--- src/rtl/button_pulse_array.sv ---
`default_nettype none
// +--------------------------------------------------------------------------+
// | Module : button_pulse_array                                              |
// | Brief  : Sync + debounce per push-button, then a shared press arbiter    |
// |          that emits one command pulse per press. Build option            |
// |          AUTO_REPEAT_EN adds hold-to-repeat on non-priority channels.    |
// | Rev    : 1.0                                                             |
// +--------------------------------------------------------------------------+
module button_pulse_array #(
  parameter int NUM_BTN       = 3,
  parameter int SYNC_STAGES   = 2,
  parameter int DEBOUNCE_CYC  = 4,
  parameter int PRIO_IDX      = 2,
  parameter int REPEAT_DELAY  = 50,
  parameter int REPEAT_PERIOD = 10
) (
  input  logic               clk,
  input  logic               reset,
  input  logic [NUM_BTN-1:0] btn_in,
  input  logic               enable,
  output logic [NUM_BTN-1:0] pulse_out,
  output logic [NUM_BTN-1:0] level_out,
  output logic               held
);

  localparam int                 c_CntW     = $clog2(DEBOUNCE_CYC + 1);
  localparam logic [c_CntW-1:0]  c_CntLast  = c_CntW'(DEBOUNCE_CYC - 1);
  localparam logic [NUM_BTN-1:0] c_PrioMask = NUM_BTN'(1) << PRIO_IDX;
  localparam logic [0:0]         c_IDLE     = 1'b0;
  localparam logic [0:0]         c_HELD     = 1'b1;

  logic [NUM_BTN-1:0] r_sync [SYNC_STAGES];
  logic [0:0]         r_state;
  logic [0:0]         w_nextState;
  logic [NUM_BTN-1:0] r_pulse;
  logic [NUM_BTN-1:0] w_pulseNext;
  logic [NUM_BTN-1:0] w_pressPulse;
  logic [NUM_BTN-1:0] w_others;
  logic               w_othersOne;

  always_ff @(posedge clk) begin
    if (reset) begin
      for (int s = 0; s < SYNC_STAGES; s++) r_sync[s] <= '0;
    end else begin
      r_sync[0] <= btn_in;
      for (int s = 1; s < SYNC_STAGES; s++) r_sync[s] <= r_sync[s-1];
    end
  end

  // The level only flips after DEBOUNCE_CYC consecutive disagreeing samples.
  for (genvar i = 0; i < NUM_BTN; i++) begin : g_chan
    logic [c_CntW-1:0] r_cnt;
    logic              r_level;

    always_ff @(posedge clk) begin
      if (reset) begin
        r_cnt   <= '0;
        r_level <= 1'b0;
      end else if (r_sync[SYNC_STAGES-1][i] == r_level) begin
        r_cnt <= '0;
      end else if (r_cnt == c_CntLast) begin
        r_level <= ~r_level;
        r_cnt   <= '0;
      end else begin
        r_cnt <= r_cnt + c_CntW'(1);
      end
    end

    assign level_out[i] = r_level;
  end

  assign w_others    = level_out & ~c_PrioMask;
  assign w_othersOne = (w_others != '0) && ((w_others & (w_others - NUM_BTN'(1))) == '0);

  always_ff @(posedge clk) begin
    if (reset) begin
      r_state <= c_IDLE;
      r_pulse <= '0;
    end else begin
      r_state <= w_nextState;
      r_pulse <= w_pulseNext;
    end
  end

  always_comb begin
    w_nextState = r_state;
    case (r_state)
      c_IDLE:  if (|level_out)  w_nextState = c_HELD;
      c_HELD:  if (~|level_out) w_nextState = c_IDLE;
      default: w_nextState = c_IDLE;
    endcase
  end

  // Ambiguous multi-press (no priority bit) and presses under enable=0 give no pulse.
  always_comb begin
    w_pressPulse = '0;
    if (r_state == c_IDLE && enable) begin
      if (level_out[PRIO_IDX]) w_pressPulse = c_PrioMask;
      else if (w_othersOne)    w_pressPulse = w_others;
    end
  end

`ifdef AUTO_REPEAT_EN
  localparam logic [15:0] c_RepFirst = 16'(REPEAT_DELAY - 1);
  localparam logic [15:0] c_RepNext  = 16'(REPEAT_DELAY - 1 + REPEAT_PERIOD);
  localparam logic [15:0] c_RepReload = 16'(REPEAT_DELAY);

  logic [NUM_BTN-1:0] r_repeatMask;
  logic [15:0]        r_repCnt;
  logic               w_repeatRun;
  logic               w_repeatFire;

  assign w_repeatRun  = (r_state == c_HELD) && enable && (r_repeatMask != '0) &&
                        (level_out == r_repeatMask);
  assign w_repeatFire = w_repeatRun && (r_repCnt == c_RepFirst || r_repCnt == c_RepNext);

  // The mask remembers which non-priority press pulsed; any change to the held set forfeits it.
  always_ff @(posedge clk) begin
    if (reset) begin
      r_repeatMask <= '0;
      r_repCnt     <= '0;
    end else begin
      if (r_state == c_IDLE)             r_repeatMask <= w_pressPulse & ~c_PrioMask;
      else if (level_out != r_repeatMask) r_repeatMask <= '0;

      if (!w_repeatRun)      r_repCnt <= '0;
      else if (w_repeatFire) r_repCnt <= c_RepReload;
      else                   r_repCnt <= r_repCnt + 16'd1;
    end
  end

  always_comb begin
    w_pulseNext = w_pressPulse;
    if (w_repeatFire) w_pulseNext = r_repeatMask;
  end
`else
  if (REPEAT_DELAY < 1 || REPEAT_PERIOD < 1) begin : g_repeatParamRange
  end

  always_comb begin
    w_pulseNext = w_pressPulse;
  end
`endif

  assign pulse_out = r_pulse;
  assign held      = (r_state == c_HELD);

endmodule
`default_nettype wire
--- config.mk ---
export PLATFORM = ihp-sg13g2
export DESIGN_NAME = button_pulse_array
export DESIGN_NICKNAME = d
export VERILOG_FILES = /design/src/rtl/button_pulse_array.sv
export SDC_FILE = /design/constraint.sdc
export NUM_CORES = 1
export LEC_CHECK = 0
export BUFFER_PORTS_ARGS = -buffer_cell sg13g2_buf_2
export CAP_MARGIN = 25
export CELL_PAD_IN_SITES_DETAIL_PLACEMENT = 1
export CELL_PAD_IN_SITES_GLOBAL_PLACEMENT = 1
export CORE_UTILIZATION = 35
export CTS_CLUSTER_DIAMETER = 80
export DETAILED_ROUTE_END_ITERATION = 6
export PLACE_DENSITY_LB_ADDON = 0.08
export SLEW_MARGIN = 20
export SYNTH_ARGS = -nofsm -noshare
export SYNTH_HDL_FRONTEND = slang
export SYNTH_SLANG_ARGS = --single-unit
--- constraint.sdc ---
create_clock -name clk -period 1.13 [get_ports clk]
set_input_delay 0 -clock clk [delete_from_list [all_inputs] [get_ports clk]]
set_output_delay 0 -clock clk [all_outputs]
set_load 0.02 [all_outputs]
### Word level (Yosys, flattened, before mapping)

Memory sizes are Yosys's and may differ from the RTL's.
Cells that the tools add are included.

| storage, ports and cells | value |
|---|---|
| memory bits (writable) | 6 |
| input bits | 6 |
| output and inout port bits | 7 |
| register bits after elaboration | 16 |
| memories kept | 1 |

Memory list:

| name | words | width | read ports | clocked after Yosys merged registers in | wr ports | line | RTL |
|---|---|---|---|---|---|---|---|
| r_sync | 2 | 3 | 2 | 0 | 2 | 32 | `logic [NUM_BTN-1:0] r_sync [SYNC_STAGES];` |

| cells by class | value |
|---|---|
| $add $sub $neg | 4 |
| eq/ne operators | 6 |
| reductions and logical operators | 13 |
| multiplexer cells | 8 |
| bitwise operators | 12 |

Operators with widths:

| kind | number |
|---|---|
| OR reduction 3 bit | 4 |
| adder 3 x 1 -> 3 bit, second input constant | 3 |
| equality test 3 x 2 -> 1 bit, second input constant | 3 |
| 2-to-1 mux 3 bit | 3 |
| NOT 1 bit | 9 |
| AND reduction 2 bit | 3 |
| 2-to-1 mux 1 bit | 4 |
| OR reduction 4 bit | 1 |
| AND 2 x 3 -> 3 bit | 1 |
| equality test 1 bit | 3 |
| logical NOT 3 bit | 1 |
| nonzero test 3 bit | 1 |
| subtractor 2 x 1 -> 3 bit, second input constant | 1 |
| logical AND 1 bit | 2 |
| 2-to-1 mux 2 bit | 1 |
| OR 1 bit | 2 |
| OR reduction 2 bit | 1 |

### Depth between registers and ports, before layout

Gate-level depths: netlist (run 1).

| depth | value |
|---|---|
| word-level depth | 6 |
| mapped depth | 3 |
| mapped depth without buffers | 2 |

### Worst setup path before layout (run 1)

OpenSTA, ideal clock, no wires.

| path | value |
|---|---|
| path kind | register to register |
| from | register g_chan[0].r_level |
| to | register g_chan[0].r_cnt[2] |
| data arrival time | 0.453 ns |
| path buffers | 0 |
| setup slack | 0.542 ns |
| setup time | 0.135 ns |
| cell stages (with the launch flop) | 3 |
| required time | 0.995 ns |
| cells stage by stage | dfrbpq_1 > xnor2_1 > nor4_2 |

| on the way | value |
|---|---|
| cells in the longest elaborated chain, start to end | 2 |

Ends and longest elaborated chain:

| element | line | RTL |
|---|---|---|
| from (decl) | 53 | `logic r_level;` |
| from (signal assigned) | 62 | `r_level <= ~r_level;` |
| equality test 1 bit | 59 | `end else if (r_sync[SYNC_STAGES-1][i] == r_level) begin` |
| OR reduction 3 bit (no line) | -- |  |
| to (signal assigned) | 65 | `r_cnt <= r_cnt + c_CntW'(1);` |
| to (decl) | 52 | `logic [c_CntW-1:0] r_cnt;` |

Every way passes these cells.
A chain may end at the register's enable or synchronous reset.

==> results of run 1 <==
cell usage after synthesis (3+ instances only):
cell type,instances,area (sq um)
dfrbpq_1,22,1080
nor2b_1,12,109
nor3_1,8,72.6
xnor2_1,6,87.1
inv_1,5,27.2
nor4_2,5,109
and2_1,3,27.2
buf_1,3,21.8
mux2_1,3,54.4
nand3b_1,3,38.1
final cells by class:
type,instances,area [sq um]
clock inverters,2,10.9
clock buffers,5,45.4
fillers,324,2630
inverters,5,27.2
multi-input cells,44,537
tie cells,22,160
repair buffers,20,212
flip-flops and latches,22,1080
cell families after synthesis:
| kind of cell | Yosys count |
|---|---|
| XOR/XNOR | 6 |
| other | 1 |
| AND/OR/NAND/NOR | 35 |
| flip-flops | 22 |
| buffers and inverters | 10 |
| multiplexers | 3 |
state kept, by name (all words and copies together) (netlist names):
signal	flops
held	1
r_sync	6
g_chan.r_cnt	9
pulse_out	3
g_chan.r_level	3
report_power, final:
group | total (mW) | switching (mW) | internal, mW
Combinational | 0.0482 | 0.0232 | 0.0250
Sequential | 1.06 | 0.00423 | 1.06
Clock | 0.249 | 0.156 | 0.0937
layer usage:
metal   wire length (um)  track usage (%)
Metal2              1250             8.35
Metal3               913             4.96
Metal4                 0                0
Metal5                 0                0
path summary, 6_finish.rpt:
kind | start | end | slack (ps) | cells past startpoint
worst max-delay path | reset | r_sync[0][3]$_SDFF_PP0_ | 350 | 5
worst min-delay path | r_sync[0][2]$_SDFF_PP0_ | r_sync[0][5]$_SDFF_PP0_ | 270 | 1
worst max register to register | g_chan[2].r_level$_SDFFE_PP0P_ | g_chan[2].r_cnt[2]$_SDFF_PP0_ | 450 | 2
worst min register to register | r_sync[0][2]$_SDFF_PP0_ | r_sync[0][5]$_SDFF_PP0_ | 270 | 1
through the flow:
stage	hold slack [ps]	instances	instance area, sq um
final	269	120	2070
after global placement	155	108	1930
after global routing	287	120	2070
after CTS	273	120	2070
after floorplan	90.1	98	1850
after detailed placement	158	108	1930
==> metrics.md, run 1 <==
| Metric | Value |
|---|---|
| LEAKAGE | `162 nW` |
| Critical path's slowest cell | `dlygate4sd3_1` |
| CTS Buf Count | `5` |
| Row cnt | `18` |
| Number of detailed-route iterations in the first pass | `4` |
| Final GP Congestion | `0.454` |
| Final Net Count | `126` |
| Post-layout util | `44.0%` |
| Hold Path Class | `reg2reg` |
| Hold-fix buffers at CTS | `5` |
| Die width | `105 um` |
| Pins Over Slew Limit | `0` |
| Final global-route overflow total | `0` |
| CTS tree | `built` |
| VDD IR max | `4.67 mV` |
| Port buffer count | `12` |
| Cells along the critical path | `dlygate4sd3_1 > buf_2 > buf_1 > buf_1 > nor2b_1` |
| Compound-Gate Fraction of Synth Area | `0%` |
| 1st-iter DRT viols | `19` |
| Worst-path maximum fanout | `8` |
| Vias | `550` |
| I/O Pins | `13` |
| # diodes | `0` |
| Vias per cell | `4.58` |
| Worst Clk Skew | `6.70 ps` |
| Crit path buffers/inverters | `4` |
| Avg WL per Cell | `18.0 um` |
| Final worst slack | `352 ps` |
| Fraction of layout cells with a size suffix above 1 | `19.2%` |
| Max clock buf depth | `2` |
| Initial core utilization | `36.0%` |
| CP most frequent cell | `buf_1` |
| Clk pin slew, worst setup/hold paths | `60 ps` |
| Global Route Usage Sum | `3.22%` |
| First-pass GRT wire length | `3590 um` |
| Max-fanout violation count | `0` |
| Relative slew slack | `93.7%` |
| CP Data Required Time | `1210 ps` |
| Clk Latency, worst-skew pair | `190 ps` |
| Register area share after synthesis | `63.6%` |
| Core footprint | `0.00470 sq mm` |
| Crit Path Class | `in2reg` |
| Mean Syn Cell Area | `22.0 sq um` |
| WL final | `2160 um` |
| CP Capture Type | `register` |
| Simple-gate share of the synthesized area | `23.3%` |
| Mapped Cells | `77` |
| Synth Register Bits | `22` |
| Vias in the first global route | `601` |
| Largest family of logic cells by synthesized area | `simple AND/OR/NAND/NOR gates` |
| Top FF cell, synth | `dfrbpq_1` |
| Number of clock sinks | `22` |
| Fmax | `1.28 GHz` |
| H-tree Lvls | `2` |
| Layout area overhead | `22.2%` |
| Setup bufs post-CTS | `0` |
| Largest net degree at the start of global routing | `9` |
| Power Total | `1.36 mW` |
| Status | `finished clean` |
| Die Y | `105 um` |
| Synth cell types | `17` |
| Startpoint types | `primary input` |
| Final hold violations | `0` |
| Tapcells | `0` |
| Pwr/cell area | `657 mW/mm^2` |
| CTS resizes | `0` |
| Final Cycle Share | `68.9%` |
| Synth Warn # | `1` |
| Most frequent cells in the layout | `dfrbpq_1 (22), tiehi (22), buf_2 (17), nor2b_1 (12), nor3_1 (8)` |
| Max stage delay on crit path | `340 ps` |
| Cell area after synthesis | `0.00169 sq mm` |
| Worst slack at placement | `465 ps` |
| Finish-stage setup viols | `0` |
| Arrival time at the worst endpoint | `860 ps` |
| Antenna Nets Post-Route | `0` |
| Tmin final | `778 ps` |
| Die Area | `0.0109 sq mm` |
| Mux contribution to synthesized area | `3.21%` |
| Initial antenna violation count | `0` |
| Max Cap Viol | `0` |
| Cell family with the largest share of critical-path delay | `buffers and inverters` |
| Worst-Margin Slew | `159 ps` |
| Setup TNS | `0 ps` |
| RSZ-0062 raised after global routing | `no` |
| DRC | `0` |
| Root Buffer | `buf_2` |
| Post-synthesis xor/xnor area fraction | `5.14%` |
No activity file was read; power rests on OpenSTA's default activity.
==> inputs of run 2 (changes only) <==
clock period = 0.8 ns   (was 1.13 ns; I/O delays follow)
==> run 2 against run 1 <==
Net effect: hold slack got worse by 210 ps; register-to-register slack got worse by 320 ps; via count fell by 0.73%; total power rose by 42%; clock-buffer cell count did not move; critical path type is now reg2reg; cell count did not move; largest cell class unchanged; critical path depth fell by 3; sequential share of layout area rose by 0.23 points; sequential power rose by 42%; worst setup slack got worse by 220 ps; global-route usage rose by 0.097 points; utilization fell by 0.19 points.
==> metrics.md, run 2 (synthesized netlist as in run 1, its figures left out) <==
| Metric | Value |
|---|---|
| Status | `finished clean` |
| Worst r2r dst | `g_chan[0].r_cnt[2]$_SDFF_PP0_` |
| Max clock buf depth | `2` |
| Worst slack at placement | `137 ps` |
| Tmin final | `673 ps` |
| Vias in the first global route | `612` |
| Final worst slack | `127 ps` |
| Max reg flops | `9` |
| Hold Path Class | `in2reg` |
| Core footprint | `0.00470 sq mm` |
| Number of clock sinks | `22` |
| CP Data Required Time | `860 ps` |
| Final Net Count | `126` |
| Final hold violations | `0` |
| Setup bufs post-CTS | `0` |
| Max-fanout violation count | `0` |
| Fraction of power consumed by combinational cells | `3.4%` |
| Number of detailed-route iterations in the first pass | `4` |
| Die Area | `0.0109 sq mm` |
| # diodes | `0` |
| Max Cap Viol | `0` |
| Net Sw Power | `272 uW` |
| Final GP Congestion | `0.455` |
| Arrival time at the worst endpoint | `740 ps` |
| Vias | `546` |
| Sw Share | `14.1%` |
| RSZ-0062 raised after global routing | `no` |
| Internal power | `1.66 mW` |
| CP Capture Type | `register` |
| Cell count of the worst reg-to-reg path | `2` |
| Worst Hold Launch | `reset` |
| Hold Path Cell Cnt | `3` |
| Avg WL per Cell | `18.7 um` |
| Row cnt | `18` |
| Initial core utilization | `36.0%` |
| Final global-route overflow total | `0` |
| Layout area overhead | `21.6%` |
| Die width | `105 um` |
| WL Metal3 | `852 um` |
| WL final | `2240 um` |
| WHS Endpoint | `g_chan[2].r_level$_SDFFE_PP0P_` |
| Final Cycle Share | `84.1%` |
| Worst Clk Skew | `5.28 ps` |
| First-pass GRT wire length | `3740 um` |
| Initial antenna violation count | `0` |
| Reg with most FFs | `g_chan.r_cnt` |
| Worst-path maximum fanout | `6` |
| Wl on Metal2 | `1340 um` |
| Reg2reg start | `g_chan[0].r_level$_SDFFE_PP0P_` |
| Antenna Nets Post-Route | `0` |
| LEAKAGE | `161 nW` |
| Clk pin slew, worst setup/hold paths | `70 ps` |
| Fin cells | `120` |
| Hpwl dp | `1670 um` |
| DR WL Metal4 | `49 um` |
| Port buffer count | `12` |
| Startpoint types | `register` |
| DRC | `0` |
| Sequential power share | `77.6%` |
| CTS resizes | `0` |
| Pins Over Slew Limit | `0` |
| Relative slew slack | `93.7%` |
| VDD IR max | `4.63 mV` |
| 1st-iter DRT viols | `22` |
| Largest registers | `g_chan.r_cnt (9), r_sync (6)` |
| Fraction of layout cells with a size suffix above 1 | `19.2%` |
| Tapcells | `0` |
| Fmax | `1.49 GHz` |
| Vias per cell | `4.55` |
| CTS Buf Count | `5` |
| Finish-stage setup viols | `0` |
| Crit Path Class | `reg2reg` |
| Root Buffer | `buf_2` |
| Largest net degree at the start of global routing | `8` |
| H-tree Lvls | `2` |
| Pwr/cell area | `937 mW/mm^2` |
| Placed insts | `109` |
| Fillers | `331` |
| Power Total | `1.93 mW` |
| Setup TNS | `0 ps` |
| Worst-Margin Slew | `159 ps` |
| Clk network pwr share | `19.0%` |
| Reg-to-reg setup timing slack | `130 ps` |
| CTS tree | `built` |
| Die Y | `105 um` |
| I/O Pins | `13` |
| Most frequent cells in the layout | `dfrbpq_1 (22), tiehi (22), buf_2 (17), nor2b_1 (12), nor3_1 (8)` |
| Global Route Usage Sum | `3.32%` |
| WHS | `60.8 ps` |
| Clk Latency, worst-skew pair | `190 ps` |
-- run 2: routing by layer --
layer	vias up	global-route usage [%]	part of all wire, %
Metal3	2	4.80	38
Metal2	215	9.03	60
Metal1	329	-	-
Metal4	0	0	2.2
Metal5	-	0	0
-- run 2: worst max-delay path, stage by stage (launching register included) --
cell      delay [ps]
dfrbpq_1         260
xnor2_1          150
nor4_2           140
-- run 2: per-stage QoR --
stage | instance area (sq um) | util, %
after floorplan | 1850 | -
after global placement | 1940 | 41.2
after detailed placement | 1940 | 41.2
after CTS | 2060 | 43.8
after global routing | 2060 | 43.8
final | 2060 | 43.8
-- run 2: power groups by stage --
| stage | clock [mW] | combinational [mW] | sequential (mW) |
|---|---|---|---|
| after floorplan | 0 | 0.0394 | 1.53 |
| after global routing | 0.423 | 0.0758 | 1.49 |
| after global placement | 0 | 0.0531 | 1.53 |
| final | 0.366 | 0.0665 | 1.50 |
| after CTS | 0.381 | 0.0654 | 1.50 |
| after detailed placement | 0 | 0.0535 | 1.53 |
-- run 2: worst max path at each step --
stage	start	end	slack, ps	cells past startpoint
3_3_place_gp	g_chan[0].r_level$_SDFFE_PP0P_	g_chan[0].r_cnt[2]$_SDFF_PP0_	150	2
2_1_floorplan	g_chan[0].r_level$_SDFFE_PP0P_	g_chan[0].r_cnt[2]$_SDFF_PP0_	210	2
3_5_place_dp	g_chan[0].r_level$_SDFFE_PP0P_	g_chan[0].r_cnt[2]$_SDFF_PP0_	140	2
5_1_grt	g_chan[2].r_level$_SDFFE_PP0P_	g_chan[2].r_cnt[2]$_SDFF_PP0_	50	2
4_1_cts	g_chan[0].r_level$_SDFFE_PP0P_	g_chan[0].r_cnt[2]$_SDFF_PP0_	110	2
6_report	g_chan[0].r_level$_SDFFE_PP0P_	g_chan[0].r_cnt[2]$_SDFF_PP0_	130	2
-- run 2: cell type report --
cell class                      instances  area (sq um)  area share (%)
Multi-Input combinational cell         44           537            26.1
Tie cell                               22           160            7.75
Inverter                                5          27.2            1.32
Clock buffer                            5          45.4            2.20
Timing Repair Buffer                   20           203            9.86
Sequential cell                        22          1080            52.3
Clock inverter                          2          10.9           0.528
-- run 2: timing repair --
action                                 CTS  global route
hold buffers                             4             0
setup endpoints to repair                0             0
endpoints found under the hold margin    6             0
